**src/rtl/rv_pkg.sv**
```systemverilog
// Shared decode definitions for the RV32I/RV64I(+M) decode stage: opcodes,
// ALU control layout, immediate formats and the decoded control bundle.
package rv_pkg;

    localparam logic [6:0] OPC_LUI      = 7'b0110111;
    localparam logic [6:0] OPC_AUIPC    = 7'b0010111;
    localparam logic [6:0] OPC_JAL      = 7'b1101111;
    localparam logic [6:0] OPC_JALR     = 7'b1100111;
    localparam logic [6:0] OPC_BRANCH   = 7'b1100011;
    localparam logic [6:0] OPC_LOAD     = 7'b0000011;
    localparam logic [6:0] OPC_STORE    = 7'b0100011;
    localparam logic [6:0] OPC_OP_IMM   = 7'b0010011;
    localparam logic [6:0] OPC_OP       = 7'b0110011;
    localparam logic [6:0] OPC_MISC_MEM = 7'b0001111;
    localparam logic [6:0] OPC_SYSTEM   = 7'b1110011;

    localparam logic [31:0] EBREAK = 32'h0010_0073;

    // alu_ctrl = {UorS, RorL, AorS, LorA, op[9:0]}; each flag bit set means
    // unsigned / right / subtract(or negate branch compare) / arithmetic.
    localparam int ALU_U = 13;
    localparam int ALU_R = 12;
    localparam int ALU_S = 11;
    localparam int ALU_A = 10;

    localparam int OP_DIV   = 9;
    localparam int OP_MUL   = 8;
    localparam int OP_SHIFT = 7;
    localparam int OP_ADD   = 6;
    localparam int OP_SLT   = 5;
    localparam int OP_BGE   = 4;
    localparam int OP_AND   = 3;
    localparam int OP_OR    = 2;
    localparam int OP_XOR   = 1;
    localparam int OP_MOD   = 0;

    typedef enum logic [2:0] {
        IMM_NONE, IMM_I, IMM_S, IMM_B, IMM_U, IMM_J
    } imm_e;

    typedef enum logic [1:0] {
        OCC_EMPTY, OCC_MAIN, OCC_BOTH
    } occ_e;

    typedef struct packed {
        logic [4:0]  rd;
        logic        rf_we;
        logic [13:0] alu_ctrl;
        logic        s1_sel;
        logic        s2_sel;
        logic        mem_re;
        logic        mem_we;
        logic [2:0]  mem_size;
        logic        branch;
        logic        jump;
        logic        ebreak;
        logic        illegal;
    } ctrl_t;

endpackage

```
**src/rtl/rv_idu_stage_if.sv**
```systemverilog
// IFU-facing, EXU-facing and write-back signals of the decode stage.
interface rv_idu_stage_if #(parameter int XLEN = 32);
    logic            flush;
    logic            in_valid;
    logic            in_ready;
    logic [XLEN-1:0] in_pc;
    logic [31:0]     in_inst;
    logic            wb_we;
    logic [4:0]      wb_waddr;
    logic [XLEN-1:0] wb_wdata;
    logic            out_valid;
    logic            out_ready;
    logic [XLEN-1:0] out_pc;
    logic [XLEN-1:0] out_imm;
    logic [XLEN-1:0] out_rs1_data;
    logic [XLEN-1:0] out_rs2_data;
    logic [4:0]      out_rd;
    logic            out_rf_we;
    logic [13:0]     out_alu_ctrl;
    logic            out_s1_sel;
    logic            out_s2_sel;
    logic            out_mem_re;
    logic            out_mem_we;
    logic [2:0]      out_mem_size;
    logic            out_branch;
    logic            out_jump;
    logic            out_ebreak;
    logic            out_illegal;

    modport slave (
        input  flush, in_valid, in_pc, in_inst, wb_we, wb_waddr, wb_wdata, out_ready,
        output in_ready, out_valid, out_pc, out_imm, out_rs1_data, out_rs2_data, out_rd,
               out_rf_we, out_alu_ctrl, out_s1_sel, out_s2_sel, out_mem_re, out_mem_we,
               out_mem_size, out_branch, out_jump, out_ebreak, out_illegal
    );

    modport master (
        output flush, in_valid, in_pc, in_inst, wb_we, wb_waddr, wb_wdata, out_ready,
        input  in_ready, out_valid, out_pc, out_imm, out_rs1_data, out_rs2_data, out_rd,
               out_rf_we, out_alu_ctrl, out_s1_sel, out_s2_sel, out_mem_re, out_mem_we,
               out_mem_size, out_branch, out_jump, out_ebreak, out_illegal
    );
endinterface

```
**src/rtl/rv_idu_decode.sv**
```systemverilog
// Combinational instruction decoder: immediate, control bundle, operand usage and legality.
module rv_idu_decode
    import rv_pkg::*;
#(
    parameter int XLEN = 32,
    parameter bit EN_M = 1'b1
) (
    input  logic [31:0]     inst,
    output logic [XLEN-1:0] imm,
    output ctrl_t           ctrl,
    output logic            rs1_en,
    output logic            rs2_en
);
    localparam bit IS64 = (XLEN == 64);

    logic [6:0] opcode;
    logic [6:0] funct7;
    logic [2:0] funct3;
    logic [9:0] op;
    logic       f_u, f_r, f_s, f_a;
    logic       wr, ill, shamt_ok;
    imm_e       imm_type;

    assign opcode   = inst[6:0];
    assign funct3   = inst[14:12];
    assign funct7   = inst[31:25];
    assign shamt_ok = IS64 || !inst[25];

    always_comb begin
        op       = '0;
        {f_u, f_r, f_s, f_a} = 4'b0000;
        wr       = 1'b0;
        ill      = 1'b0;
        imm_type = IMM_NONE;
        rs1_en   = 1'b0;
        rs2_en   = 1'b0;
        ctrl     = '0;
        case (opcode)
            OPC_LUI: begin
                wr = 1'b1; ctrl.s2_sel = 1'b1; imm_type = IMM_U;
            end
            OPC_AUIPC: begin
                wr = 1'b1; ctrl.s1_sel = 1'b1; ctrl.s2_sel = 1'b1; imm_type = IMM_U;
            end
            OPC_JAL: begin
                wr = 1'b1; ctrl.jump = 1'b1; ctrl.s1_sel = 1'b1; imm_type = IMM_J;
            end
            OPC_JALR: begin
                wr = 1'b1; ctrl.jump = 1'b1; ctrl.s2_sel = 1'b1; rs1_en = 1'b1;
                imm_type = IMM_I; ill = (funct3 != 3'b000);
            end
            OPC_BRANCH: begin
                ctrl.branch = 1'b1; rs1_en = 1'b1; rs2_en = 1'b1; imm_type = IMM_B;
                case (funct3)
                    3'b000: op[OP_XOR] = 1'b1;
                    3'b001: begin op[OP_XOR] = 1'b1; f_s = 1'b1; end
                    3'b100: op[OP_SLT] = 1'b1;
                    3'b101: op[OP_BGE] = 1'b1;
                    3'b110: begin op[OP_SLT] = 1'b1; f_u = 1'b1; end
                    3'b111: begin op[OP_BGE] = 1'b1; f_u = 1'b1; end
                    default: ill = 1'b1;
                endcase
            end
            OPC_LOAD: begin
                wr = 1'b1; ctrl.mem_re = 1'b1; ctrl.s2_sel = 1'b1; rs1_en = 1'b1;
                imm_type = IMM_I; ctrl.mem_size = funct3;
                case (funct3)
                    3'b000, 3'b001, 3'b010, 3'b100, 3'b101: ill = 1'b0;
                    3'b011, 3'b110:                         ill = !IS64;
                    default:                                ill = 1'b1;
                endcase
            end
            OPC_STORE: begin
                ctrl.mem_we = 1'b1; ctrl.s2_sel = 1'b1; rs1_en = 1'b1; rs2_en = 1'b1;
                imm_type = IMM_S; ctrl.mem_size = funct3;
                case (funct3)
                    3'b000, 3'b001, 3'b010: ill = 1'b0;
                    3'b011:                 ill = !IS64;
                    default:                ill = 1'b1;
                endcase
            end
            OPC_OP_IMM: begin
                wr = 1'b1; ctrl.s2_sel = 1'b1; rs1_en = 1'b1; imm_type = IMM_I;
                case (funct3)
                    3'b000: op[OP_ADD] = 1'b1;
                    3'b010: op[OP_SLT] = 1'b1;
                    3'b011: begin op[OP_SLT] = 1'b1; f_u = 1'b1; end
                    3'b100: op[OP_XOR] = 1'b1;
                    3'b110: op[OP_OR]  = 1'b1;
                    3'b111: op[OP_AND] = 1'b1;
                    3'b001: begin
                        op[OP_SHIFT] = 1'b1;
                        ill = !(inst[31:26] == 6'b000000 && shamt_ok);
                    end
                    default: begin
                        op[OP_SHIFT] = 1'b1; f_r = 1'b1; f_a = inst[30];
                        ill = !((inst[31:26] == 6'b000000 || inst[31:26] == 6'b010000) && shamt_ok);
                    end
                endcase
            end
            OPC_OP: begin
                wr = 1'b1; rs1_en = 1'b1; rs2_en = 1'b1;
                if (funct7 == 7'b0000001) begin
                    ill = !EN_M;
                    case (funct3)
                        3'b000: op[OP_MUL] = 1'b1;
                        3'b001: begin op[OP_MUL] = 1'b1; f_r = 1'b1; end
                        3'b010: begin op[OP_MUL] = 1'b1; f_r = 1'b1; f_a = 1'b1; end
                        3'b011: begin op[OP_MUL] = 1'b1; f_r = 1'b1; f_u = 1'b1; end
                        3'b100: op[OP_DIV] = 1'b1;
                        3'b101: begin op[OP_DIV] = 1'b1; f_u = 1'b1; end
                        3'b110: op[OP_MOD] = 1'b1;
                        default: begin op[OP_MOD] = 1'b1; f_u = 1'b1; end
                    endcase
                end else if (funct7 == 7'b0000000) begin
                    case (funct3)
                        3'b000: op[OP_ADD]   = 1'b1;
                        3'b001: op[OP_SHIFT] = 1'b1;
                        3'b010: op[OP_SLT]   = 1'b1;
                        3'b011: begin op[OP_SLT] = 1'b1; f_u = 1'b1; end
                        3'b100: op[OP_XOR]   = 1'b1;
                        3'b101: begin op[OP_SHIFT] = 1'b1; f_r = 1'b1; end
                        3'b110: op[OP_OR]    = 1'b1;
                        default: op[OP_AND]  = 1'b1;
                    endcase
                end else if (funct7 == 7'b0100000 && funct3 == 3'b000) begin
                    op[OP_ADD] = 1'b1; f_s = 1'b1;
                end else if (funct7 == 7'b0100000 && funct3 == 3'b101) begin
                    op[OP_SHIFT] = 1'b1; f_r = 1'b1; f_a = 1'b1;
                end else begin
                    ill = 1'b1;
                end
            end
            OPC_MISC_MEM: ill = 1'b0;
            OPC_SYSTEM: begin
                ctrl.ebreak = (inst == EBREAK);
                ill         = (inst != EBREAK);
            end
            // OP-32/OP-IMM-32 land here: the bundle carries no word-size flag, so they trap.
            default: ill = 1'b1;
        endcase

        if (op == '0) op[OP_ADD] = 1'b1;
        ctrl.rd       = inst[11:7];
        ctrl.alu_ctrl = {f_u, f_r, f_s, f_a, op};
        ctrl.illegal  = ill;
        ctrl.rf_we    = wr && (inst[11:7] != 5'd0) && !ill;
        if (ill) begin
            ctrl.mem_re = 1'b0;
            ctrl.mem_we = 1'b0;
            ctrl.branch = 1'b0;
            ctrl.jump   = 1'b0;
        end
    end

    always_comb begin
        case (imm_type)
            IMM_I:   imm = {{(XLEN-11){inst[31]}}, inst[30:20]};
            IMM_S:   imm = {{(XLEN-11){inst[31]}}, inst[30:25], inst[11:7]};
            IMM_B:   imm = {{(XLEN-12){inst[31]}}, inst[7], inst[30:25], inst[11:8], 1'b0};
            IMM_U:   imm = {{(XLEN-31){inst[31]}}, inst[30:12], 12'b0};
            IMM_J:   imm = {{(XLEN-20){inst[31]}}, inst[19:12], inst[20], inst[30:21], 1'b0};
            default: imm = '0;
        endcase
    end
endmodule

```
**src/rtl/ysyx22041405_regfile.sv**
```systemverilog
// 32 x XLEN integer register file: one write port, two asynchronous read ports, x0 hardwired to 0.
module ysyx22041405_regfile #(
    parameter int XLEN = 32
) (
    input  logic            clk,
    input  logic            rst,
    input  logic            we,
    input  logic [4:0]      waddr,
    input  logic [XLEN-1:0] wdata,
    input  logic [4:0]      raddr1,
    input  logic [4:0]      raddr2,
    output logic [XLEN-1:0] rdata1,
    output logic [XLEN-1:0] rdata2
);
    logic [XLEN-1:0] regs [1:31];

    always_ff @(posedge clk or negedge rst) begin
        if (!rst) begin
            for (int i = 1; i < 32; i++) regs[i] <= '0;
        end else if (we && waddr != 5'd0) begin
            regs[waddr] <= wdata;
        end
    end

    assign rdata1 = (raddr1 == 5'd0) ? '0 : regs[raddr1];
    assign rdata2 = (raddr2 == 5'd0) ? '0 : regs[raddr2];
endmodule

```
**src/rtl/rv_idu_stage.sv**
```systemverilog
// Decode stage between IFU and EXU: decode, regfile read with write-back bypass,
// and a main + optional skid entry holding decoded bundles in FIFO order.
//   state     | meaning
//   OCC_EMPTY | no bundle held, out_valid=0
//   OCC_MAIN  | main entry valid and presented to EXU
//   OCC_BOTH  | main presented, skid holds the next bundle, in_ready=0
module rv_idu_stage
    import rv_pkg::*;
#(
    parameter int XLEN = 32,
    parameter bit EN_M = 1'b1,
    parameter bit SKID = 1'b1
) (
    input logic           clk,
    input logic           rst,
    rv_idu_stage_if.slave bus
);
    if (XLEN != 32 && XLEN != 64) begin : g_bad_xlen
        $error("rv_idu_stage: XLEN must be 32 or 64");
    end

    typedef struct packed {
        logic [XLEN-1:0] pc;
        logic [XLEN-1:0] imm;
        logic [XLEN-1:0] rs1_data;
        logic [XLEN-1:0] rs2_data;
        ctrl_t           ctrl;
    } entry_t;

    logic [XLEN-1:0] dec_imm, rf_rdata1, rf_rdata2, rs1_val, rs2_val;
    ctrl_t           dec_ctrl;
    logic            dec_rs1_en, dec_rs2_en;
    logic [4:0]      rs1, rs2;
    occ_e            occ_q, occ_d;
    entry_t          main_q, main_d, skid_q, skid_d, new_e;
    logic            main_v, in_ready, accept, drain;

    assign rs1 = bus.in_inst[19:15];
    assign rs2 = bus.in_inst[24:20];

    rv_idu_decode #(.XLEN(XLEN), .EN_M(EN_M)) u_decode (
        .inst   (bus.in_inst),
        .imm    (dec_imm),
        .ctrl   (dec_ctrl),
        .rs1_en (dec_rs1_en),
        .rs2_en (dec_rs2_en)
    );

    ysyx22041405_regfile #(.XLEN(XLEN)) u_regfile (
        .clk    (clk),
        .rst    (rst),
        .we     (bus.wb_we),
        .waddr  (bus.wb_waddr),
        .wdata  (bus.wb_wdata),
        .raddr1 (rs1),
        .raddr2 (rs2),
        .rdata1 (rf_rdata1),
        .rdata2 (rf_rdata2)
    );

    // Unused operand fields (e.g. lui's rs1 bits) read as 0 rather than a stray register.
    always_comb begin
        rs1_val = '0;
        rs2_val = '0;
        if (dec_rs1_en && rs1 != 5'd0)
            rs1_val = (bus.wb_we && bus.wb_waddr == rs1) ? bus.wb_wdata : rf_rdata1;
        if (dec_rs2_en && rs2 != 5'd0)
            rs2_val = (bus.wb_we && bus.wb_waddr == rs2) ? bus.wb_wdata : rf_rdata2;
    end

    assign new_e  = '{pc: bus.in_pc, imm: dec_imm, rs1_data: rs1_val, rs2_data: rs2_val, ctrl: dec_ctrl};
    assign main_v = (occ_q != OCC_EMPTY);
    assign in_ready = SKID ? (occ_q != OCC_BOTH) : (!main_v || bus.out_ready);
    assign accept = bus.in_valid && in_ready;
    assign drain  = main_v && bus.out_ready;

    always_ff @(posedge clk or negedge rst) begin
        if (!rst) begin
            occ_q  <= OCC_EMPTY;
            main_q <= '0;
            skid_q <= '0;
        end else begin
            occ_q  <= occ_d;
            main_q <= main_d;
            skid_q <= skid_d;
        end
    end

    always_comb begin
        occ_d  = occ_q;
        main_d = main_q;
        skid_d = skid_q;
        case (occ_q)
            OCC_EMPTY: begin
                if (accept) begin
                    main_d = new_e;
                    occ_d  = OCC_MAIN;
                end
            end
            OCC_MAIN: begin
                if (drain && accept) begin
                    main_d = new_e;
                end else if (drain) begin
                    occ_d = OCC_EMPTY;
                end else if (SKID && accept) begin
                    skid_d = new_e;
                    occ_d  = OCC_BOTH;
                end
            end
            OCC_BOTH: begin
                if (drain) begin
                    main_d = skid_q;
                    occ_d  = OCC_MAIN;
                end
            end
            default: occ_d = OCC_EMPTY;
        endcase
        if (bus.flush) occ_d = OCC_EMPTY;
    end

    assign bus.in_ready     = in_ready;
    assign bus.out_valid    = main_v;
    assign bus.out_pc       = main_q.pc;
    assign bus.out_imm      = main_q.imm;
    assign bus.out_rs1_data = main_q.rs1_data;
    assign bus.out_rs2_data = main_q.rs2_data;
    assign bus.out_rd       = main_q.ctrl.rd;
    assign bus.out_rf_we    = main_q.ctrl.rf_we;
    assign bus.out_alu_ctrl = main_q.ctrl.alu_ctrl;
    assign bus.out_s1_sel   = main_q.ctrl.s1_sel;
    assign bus.out_s2_sel   = main_q.ctrl.s2_sel;
    assign bus.out_mem_re   = main_q.ctrl.mem_re;
    assign bus.out_mem_we   = main_q.ctrl.mem_we;
    assign bus.out_mem_size = main_q.ctrl.mem_size;
    assign bus.out_branch   = main_q.ctrl.branch;
    assign bus.out_jump     = main_q.ctrl.jump;
    assign bus.out_ebreak   = main_q.ctrl.ebreak;
    assign bus.out_illegal  = main_q.ctrl.illegal;
endmodule

```
**src/flat_wrapper.sv**
```systemverilog
// flat-port wrapper written by rule: the top's interface ports become plain ports
module rv_idu_stage_flat import rv_pkg::*;
#(
    parameter int XLEN = 32,
    parameter bit EN_M = 1'b1,
    parameter bit SKID = 1'b1
)
  (clk, rst, bus_flush, bus_in_valid, bus_in_pc, bus_in_inst, bus_wb_we, bus_wb_waddr, bus_wb_wdata, bus_out_ready, bus_in_ready, bus_out_valid, bus_out_pc, bus_out_imm, bus_out_rs1_data, bus_out_rs2_data, bus_out_rd, bus_out_rf_we, bus_out_alu_ctrl, bus_out_s1_sel, bus_out_s2_sel, bus_out_mem_re, bus_out_mem_we, bus_out_mem_size, bus_out_branch, bus_out_jump, bus_out_ebreak, bus_out_illegal);
  rv_idu_stage_if #(.XLEN(XLEN)) bus_i ();
  input logic clk;
  input logic rst;
  input wire logic [$bits(bus_i.flush)-1:0] bus_flush;
  input wire logic [$bits(bus_i.in_valid)-1:0] bus_in_valid;
  input wire logic [$bits(bus_i.in_pc)-1:0] bus_in_pc;
  input wire logic [$bits(bus_i.in_inst)-1:0] bus_in_inst;
  input wire logic [$bits(bus_i.wb_we)-1:0] bus_wb_we;
  input wire logic [$bits(bus_i.wb_waddr)-1:0] bus_wb_waddr;
  input wire logic [$bits(bus_i.wb_wdata)-1:0] bus_wb_wdata;
  input wire logic [$bits(bus_i.out_ready)-1:0] bus_out_ready;
  output wire logic [$bits(bus_i.in_ready)-1:0] bus_in_ready;
  output wire logic [$bits(bus_i.out_valid)-1:0] bus_out_valid;
  output wire logic [$bits(bus_i.out_pc)-1:0] bus_out_pc;
  output wire logic [$bits(bus_i.out_imm)-1:0] bus_out_imm;
  output wire logic [$bits(bus_i.out_rs1_data)-1:0] bus_out_rs1_data;
  output wire logic [$bits(bus_i.out_rs2_data)-1:0] bus_out_rs2_data;
  output wire logic [$bits(bus_i.out_rd)-1:0] bus_out_rd;
  output wire logic [$bits(bus_i.out_rf_we)-1:0] bus_out_rf_we;
  output wire logic [$bits(bus_i.out_alu_ctrl)-1:0] bus_out_alu_ctrl;
  output wire logic [$bits(bus_i.out_s1_sel)-1:0] bus_out_s1_sel;
  output wire logic [$bits(bus_i.out_s2_sel)-1:0] bus_out_s2_sel;
  output wire logic [$bits(bus_i.out_mem_re)-1:0] bus_out_mem_re;
  output wire logic [$bits(bus_i.out_mem_we)-1:0] bus_out_mem_we;
  output wire logic [$bits(bus_i.out_mem_size)-1:0] bus_out_mem_size;
  output wire logic [$bits(bus_i.out_branch)-1:0] bus_out_branch;
  output wire logic [$bits(bus_i.out_jump)-1:0] bus_out_jump;
  output wire logic [$bits(bus_i.out_ebreak)-1:0] bus_out_ebreak;
  output wire logic [$bits(bus_i.out_illegal)-1:0] bus_out_illegal;
  assign bus_i.flush = bus_flush;
  assign bus_i.in_valid = bus_in_valid;
  assign bus_i.in_pc = bus_in_pc;
  assign bus_i.in_inst = bus_in_inst;
  assign bus_i.wb_we = bus_wb_we;
  assign bus_i.wb_waddr = bus_wb_waddr;
  assign bus_i.wb_wdata = bus_wb_wdata;
  assign bus_i.out_ready = bus_out_ready;
  assign bus_in_ready = bus_i.in_ready;
  assign bus_out_valid = bus_i.out_valid;
  assign bus_out_pc = bus_i.out_pc;
  assign bus_out_imm = bus_i.out_imm;
  assign bus_out_rs1_data = bus_i.out_rs1_data;
  assign bus_out_rs2_data = bus_i.out_rs2_data;
  assign bus_out_rd = bus_i.out_rd;
  assign bus_out_rf_we = bus_i.out_rf_we;
  assign bus_out_alu_ctrl = bus_i.out_alu_ctrl;
  assign bus_out_s1_sel = bus_i.out_s1_sel;
  assign bus_out_s2_sel = bus_i.out_s2_sel;
  assign bus_out_mem_re = bus_i.out_mem_re;
  assign bus_out_mem_we = bus_i.out_mem_we;
  assign bus_out_mem_size = bus_i.out_mem_size;
  assign bus_out_branch = bus_i.out_branch;
  assign bus_out_jump = bus_i.out_jump;
  assign bus_out_ebreak = bus_i.out_ebreak;
  assign bus_out_illegal = bus_i.out_illegal;
  rv_idu_stage #(.XLEN(XLEN), .EN_M(EN_M), .SKID(SKID)) u_core (.clk(clk), .rst(rst), .bus(bus_i));
endmodule
```
**config.mk**
```make
export PLATFORM = ihp-sg13g2
export DESIGN_NAME = rv_idu_stage_flat
export DESIGN_NICKNAME = d
export VERILOG_FILES = /design/src/rtl/rv_pkg.sv /design/src/rtl/rv_idu_stage_if.sv /design/src/rtl/rv_idu_decode.sv /design/src/rtl/ysyx22041405_regfile.sv /design/src/rtl/rv_idu_stage.sv /design/src/flat_wrapper.sv
export SDC_FILE = /design/constraint.sdc
export NUM_CORES = 2
export LEC_CHECK = 0
export BUFFER_PORTS_ARGS = -buffer_cell sg13g2_buf_1
export CELL_PAD_IN_SITES_DETAIL_PLACEMENT = 1
export CELL_PAD_IN_SITES_GLOBAL_PLACEMENT = 2
export CORE_MARGIN = 25
export CORE_UTILIZATION = 41
export CTS_BUF_LIST = sg13g2_buf_16
export DETAILED_ROUTE_END_ITERATION = 8
export PLACE_DENSITY = 0.89
export RECOVER_POWER = 50
export SLEW_MARGIN = 20
export SYNTH_ARGS = -nofsm -noshare
export SYNTH_HDL_FRONTEND = slang
export SYNTH_SLANG_ARGS = --single-unit
```
**constraint.sdc**
```tcl
create_clock -name clk -period 1.6 [get_ports clk]
set_input_delay 0.16 -clock clk [delete_from_list [all_inputs] [get_ports clk]]
set_output_delay 0.16 -clock clk [all_outputs]
set_load 0.05 [all_outputs]
```
Word level (Yosys, flattened, before mapping)
Cells that the tools add are included.
{"block": "totals", "regBits": 1312, "in_bits": 107, "output_inout_bits": 161, "word_cells": 280}
{"block": "op_classes", "order_cmp": 4, "n_eq_ne": 40, "muxes": 103, "bitwise_logic": 5, "reduce_logical": 64}
{"cell": "$bwmux W992", "n": 1}
{"cell": "$mux W159", "n": 3}
{"cell": "$pmux W159 S3", "n": 1}
{"cell": "$mux W32", "n": 11}
{"cell": "$bmux W32 S5", "n": 2}
{"cell": "$demux W32 S5", "n": 1}
{"cell": "$pmux W32 S5", "n": 1}
{"cell": "$mux W1", "n": 56}
{"cell": "$eq A32 B21 Y1 const B", "n": 1}
{"cell": "$ne A32 B21 Y1 const B", "n": 1}
{"cell": "$reduce_or A6 Y1", "n": 5}
{"cell": "$eq A7 B6 Y1 const B", "n": 4}
{"cell": "$eq A7 B7 Y1 const B", "n": 4}
{"cell": "$mux W2", "n": 11}
{"cell": "$reduce_or A2 Y1", "n": 11}
{"cell": "$reduce_or A7 Y1", "n": 3}
{"cell": "$reduce_bool A5 Y1", "n": 4}
{"cell": "$eq A3 B3 Y1 const B", "n": 6}
{"cell": "$ge A6 B6 Y1 const B", "n": 3}
{"cell": "$not A5 Y6", "n": 3}
{"cell": "$logic_and A1 B1 Y1", "n": 15}
{"cell": "$pmux W3 S5", "n": 1}
{"cell": "$eq A7 B5 Y1 const B", "n": 2}
{"cell": "$eq A3 B2 Y1 const B", "n": 4}
{"cell": "other kinds (35)", "n": 62}

Depth between registers and ports, before layout
{"block": "logic_depth", "depth_word": 11, "ltp_mapped": 13, "ltp_nobuf": 7}

By module
From an unflattened synthesis, not the netlist that was laid out.
{"block": "unflattened", "hier_cells": 5723, "area_unflattened_um2": 130420.2}
{"module": "ysyx22041405_regfile", "n_inst": 1, "cells_each": 4049, "area_each_um2": 100704.5, "seq_area_each_um2": 48596.9}
{"module": "rv_idu_stage", "n_inst": 1, "cells_each": 1466, "area_each_um2": 27731.3, "seq_area_each_um2": 15676.4}
{"module": "rv_idu_decode", "n_inst": 1, "cells_each": 208, "area_each_um2": 1984.5, "seq_area_each_um2": 0.0}

Worst setup path before layout
No wires, ideal clock.
{"block": "synth_timing", "path_kind": "input to register", "from": "input port bus_in_inst[20]", "to": "register u_core.main_q, in the netlist u_core.bus.out_rs2_data[28]", "setup_time_ps": 119, "arrival_ps": 1353, "t_required_ps": 1481, "path_slack_ps": 128, "cell_stages": 9, "n_path_buf": 5, "cell_sequence": "buf_8 -> buf_8 -> buf_8 -> buf_2 -> buf_4 -> mux4_1 -> a221oi_1 -> nor2_1 -> a21o_1"}
{"block": "synth_between", "elab_chain_cells": 9, "word_cells_on_any_way": 15, "classes_between": "eq/ne (1); mux (9); bitwise (1); reduce/logical (4)"}
{"item": "from (decl)", "line_no": "flat_wrapper.sv:15", "text": "input wire logic [$bits(bus_i.in_inst)-1:0] bus_in_inst;"}
{"item": "$not A5 Y6 (not written as such)", "line_no": "ysyx22041405_regfile.sv:26", "text": "assign rdata2 = (raddr2 == 5'd0) ? '0 : regs[raddr2];"}
{"item": "$bmux W32 S5", "line_no": "ysyx22041405_regfile.sv:26"}
{"item": "$mux W32 (not written as such) (2 in series)", "line_no": "ysyx22041405_regfile.sv:26"}
{"item": "$mux W32", "line_no": "ysyx22041405_regfile.sv:26"}
{"item": "$mux W32", "line_no": "rv_idu_stage.sv:68", "text": "rs2_val = (bus.wb_we && bus.wb_waddr == rs2) ? bus.wb_wdata : rf_rdata2;"}
{"item": "$mux W32 *", "line_no": "rv_idu_stage.sv:67", "text": "if (dec_rs2_en && rs2 != 5'd0)"}
{"item": "$mux W159 (on tied branches)", "line_no": "rv_idu_stage.sv:101, rv_idu_stage.sv:95"}
{"item": "$pmux W159 S3 *", "line_no": "rv_idu_stage.sv:93", "text": "case (occ_q)"}
{"item": "to (signal assigned)", "line_no": "rv_idu_stage.sv:84", "text": "main_q <= main_d;"}
{"item": "to (decl)", "line_no": "rv_idu_stage.sv:35", "text": "entry_t main_q, main_d, skid_q, skid_d, new_e;"}
Every way passes the cells marked *; elsewhere a longest branch is shown, timed or not. The select of a mux whose other input is x is not followed.
A chain may end at the register's enable or synchronous reset.

Final worst setup path
{"block": "layout_timing", "from": "input port bus_in_inst[17]", "to": "register u_core.main_q, in the netlist u_core.bus.out_rs1_data[5]"}
{"block": "layout_between", "elab_chain_cells": 9, "word_cells_on_any_way": 15, "classes_between": "eq/ne (1); mux (9); bitwise (1); reduce/logical (4)"}
{"item": "$not A5 Y6 (not written as such)", "line_no": "ysyx22041405_regfile.sv:25", "text": "assign rdata1 = (raddr1 == 5'd0) ? '0 : regs[raddr1];"}
{"item": "$bmux W32 S5", "line_no": "ysyx22041405_regfile.sv:25"}
{"item": "$mux W32 (not written as such) (2 in series)", "line_no": "ysyx22041405_regfile.sv:25"}
{"item": "$mux W32", "line_no": "ysyx22041405_regfile.sv:25"}
{"item": "$mux W32", "line_no": "rv_idu_stage.sv:66", "text": "rs1_val = (bus.wb_we && bus.wb_waddr == rs1) ? bus.wb_wdata : rf_rdata1;"}
{"item": "$mux W32 *", "line_no": "rv_idu_stage.sv:65", "text": "if (dec_rs1_en && rs1 != 5'd0)"}
{"item": "$mux W159 (on tied branches)", "line_no": "rv_idu_stage.sv:101, rv_idu_stage.sv:95"}
{"item": "$pmux W159 S3 *", "line_no": "rv_idu_stage.sv:93"}
Marks and branches as above.

==> flow_summary.json <==
{
  "outcome": "finished, violations left",
  "violations": "max-fanout violations, negative setup slack",
  "die_y_um": 610,
  "die-area_um2": 372000,
  "cts-root-buf": "buf_16",
  "arrival_ns": 1.98,
  "clockPowerShare_pct": 30.7,
  "synth_cell_types": 38,
  "worstSetupPathType": "input pin to register",
  "rr_worst_depth": 8,
  "grt_pass1_vias": 59000,
  "io_buffer_count": 267,
  "metal3_length_um": 175000,
  "vias": 58900,
  "ant_nets": 0,
  "worst_slack_ns": -0.0745,
  "p_switching_mw": 20.5,
  "worstPathRequired_ns": 1.91,
  "worstMarginPinSlew_ns": 0.592,
  "initial_utilization_pct": 41.3,
  "power_mw": 99.1,
  "num_rows": 147,
  "cts_buffer_depth": 4,
  "end_kind": "register",
  "place_congestion": 0.585,
  "first_iter_violations": 5092,
  "vias_per_cell": 7.93,
  "p_int_mw": 78.6,
  "wl_metal2_um": 194000,
  "hold_violations": 0,
  "multi_input_area_um2": 56900,
  "critPathMaxFanout": 8,
  "use_metal4_pct": 1.35,
  "hp-class": "input pin to register",
  "regArea_um2": 64300,
  "maxSlewViolCount": 0,
  "slew-limit-headroom_pct": 76.4,
  "synth_area_leaders": "dfrbpq_1 (50%), mux2_1 (19%), mux4_1 (10%)",
  "design.final.nets": 7533,
  "metal3_usage_pct": 20.9,
  "syn_inst": 5865,
  "finalClockSkew_ns": 0.0206,
  "grt-ovfl-total": 0,
  "synth_nets": 5972,
  "tritoncts": "done",
  "rr_startpoint": "u_core.u_regfile.regs[677]",
  "hold_path_end": "u_core.u_regfile.regs[962]",
  "ir_worst_vdd_mv": 21.0,
  "cp-start-kind": "input pin",
  "drv_cap": 0,
  "powerDensity_nw_per_um2": 639,
  "hp-start": "bus_wb_wdata[2]",
  "cts-buffers-inserted": 213,
  "grt_max_degree": 17,
  "ys_seq_area_share_pct": 50.0,
  "antenna_found_initial": 3,
  "grt_use_total_pct": 13.3,
  "diodes": 0,
  "gr-usage-metal2_pct": 32.1,
  "min_period_ns": 1.67,
  "rsz0062_at_grt": "yes",
  "ys_ff_latch": 1312,
  "dr.pass1.iters": 5,
  "syn_avg_cell_area_um2": 21.9,
  "grt_pass1_wl_um": 555000,
  "wl_per_cell_um": 53.4,
  "fp.dieW_um": 610,
  "yosys_warnings": 1,
  "max_clock_freq_mhz": 597,
  "synth_top_area_cell": "dfrbpq_1",
  "ios": 268,
  "routed_wirelength_um": 397000,
  "pre_cts_slack_ns": -0.724,
  "synth_area_um2": 128000,
  "fillers": 18700,
  "htreeDepth": 5,
  "fin_crit_sh_pct": 105,
  "hold_path_depth": 2,
  "synth_top_area_share_pct": 50.0,
  "final_layout_size_suffix_gt1_share_pct": 13.5,
  "drv_fanout": 1,
  "dp_hpwl_um": 298000,
  "leakage_nw": 10400,
  "synth_flop_cell": "dfrbpq_1",
  "comb_power_share_pct": 13.9,
  "power.share.sequential_pct": 55.4,
  "clock_sinks": 1312,
  "ff2ff_setup_slack_ns": -0.01,
  "drc": 0,
  "p_sw_share_pct": 20.6,
  "clock_latency_ns": 0.45,
  "core_area_um2": 311000,
  "busiest_layer": "Metal2",
  "num_tap_cells": 0,
  "metal4_length_um": 27300,
  "clk_pin_slew_worst_paths_ns": 0.03,
  "r2r-end": "u_core.bus.out_rs1_data[5]",
  "finalSetupViolCount": 11,
  "synthToLayoutAreaGrowth_pct": 20.7
}
[flip-flops by register name (all words and copies together), names as in the netlist, 2 cells and up]
signal                   count
u_core.bus.out_mem_size      3
u_core.bus.out_alu_ctrl     14
u_core.u_regfile.regs      992
u_core.bus.out_pc           32
u_core.bus.out_rs2_data     32
u_core.occ_q                 2
u_core.skid_q              159
u_core.bus.out_imm          32
u_core.bus.out_rs1_data     32
u_core.bus.out_rd            5
[layout by cell type, fill, tap and decap left out, drive strengths merged, types with 6 or more instances in the layout]
cell and count:
nor2 277, inv 87, mux4 336, or4 8, nor4 49, nand3 87, or2 46, and2 106
a21o 53, nand2 360, a221oi 105, dfrbpq 1312, a21oi 213, and3 6, o21ai 349, nand4 29
nand2b 117, nor3 99, dlygate4sd3 62, a22oi 146, xnor2 6, nand3b 11, mux2 1348, nor2b 31
buf 2170
[per-layer routing]
layer,vias to the layer above,part of all wire [%]
Metal3,2820,44
Metal2,30100,49
Metal1,25900,-
Metal4,60,6.9
Metal5,-,0.14
[what timing repair did]
| item | CTS | global route |
|---|---|---|
| endpoints found under the hold margin | 129 | 0 |
| hold buffers | 62 | 0 |
| setup buffers | 1 | 6 |
| pin swaps | 5 | 10 |
| cloned | 0 | 0 |
| endpoints found under the setup margin | 16 | 33 |
| gates resized for setup | 12 | 45 |
[kinds of logic (layout without fill, tap and decap cells)]
family | Yosys count | after routing | share of synthesized area [%]
xor+xnor | 10 | 10 | 0.113
mux | 1684 | 1684 | 29.0
simple gates | 1236 | 1236 | 8.14
compound gates | 866 | 866 | 6.92
buf+inv | 757 | 2320 | 5.79
flops | 1312 | 1312 | 50.0
[worst max path at each step]
| stage | start | to | cells after the start |
|---|---|---|---|
| 6_report | bus_in_inst[17] | u_core.bus.out_rs1_data[5] | 13 |
| 5_1_grt | bus_in_inst[20] | u_core.skid_q[39] | 12 |
| 4_1_cts | bus_in_inst[21] | u_core.skid_q[39] | 12 |
| 3_5_place_dp | bus_in_inst[21] | u_core.skid_q[39] | 12 |
| 3_3_place_gp | bus_in_inst[20] | u_core.skid_q[39] | 12 |
| 2_1_floorplan | bus_in_inst[20] | u_core.bus.out_rs2_data[28] | 9 |
[power by group through the flow]
stage | combinational [mW] | clock [mW] | sequential [mW]
2_1_floorplan | 8.09 | 0 | 54.3
3_3_place_gp | 12.9 | 0 | 54.5
3_5_place_dp | 13.3 | 0 | 54.8
4_1_cts | 13.8 | 30.1 | 54.7
5_1_grt | 14.5 | 31.3 | 55.2
6_report | 13.8 | 30.4 | 54.9
[critical path, cell delays in order]
cell      delay, ns
buf_1          0.07
buf_8          0.10
buf_2          0.17
buf_8          0.13
buf_2          0.13
mux4_1         0.12
inv_1          0.05
o21ai_1        0.16
nand2_2        0.12
a221oi_1       0.43
buf_2          0.19
nand2_1        0.06
a22oi_1        0.08
[final cells by class]
class / instances / share of cell area [%]
Multi-Input combinational cell: 3796 / 36.7
Timing Repair Buffer: 2016 / 15.2
Clock buffer: 217 / 6.35
Sequential cell: 1312 / 41.5
Inverter: 87 / 0.311
[cells in the mapped netlist, types with 8 or more instances]
cell type and instances:
o21ai_1 349, buf_2 236, mux2_1 1348, nor2_1 275
mux4_1 336, or2_1 46, nand3_1 87, nand2b_1 117
a22oi_1 146, buf_4 111, a221oi_1 105, a21o_1 53
buf_1 273, nor3_1 94, buf_8 48, nor2b_1 30
and2_1 106, nand3b_1 11, a21oi_1 212, nor4_1 45
inv_1 85, dfrbpq_1 1312, nand2_1 357, nand4_1 29
or4_1 8
[per-stage QoR]
stage / area (µm²) / cells / util (%) / hold WS (ns) / TNS (ns)
floorplan: 128000 / 5865 / - / 0.216 / 0
global placement: 146000 / 7130 / 47.0 / 0.271 / -40.94
detailed placement: 146000 / 7143 / 47.0 / 0.275 / -57.39
CTS: 157000 / 7423 / 50.5 / 0.00323 / -0.00210
global route: 155000 / 7428 / 49.9 / 0.0131 / -0.286
finish: 155000 / 7428 / 49.9 / 0.0950 / -0.233
Power figures use the tool's default switching activity.
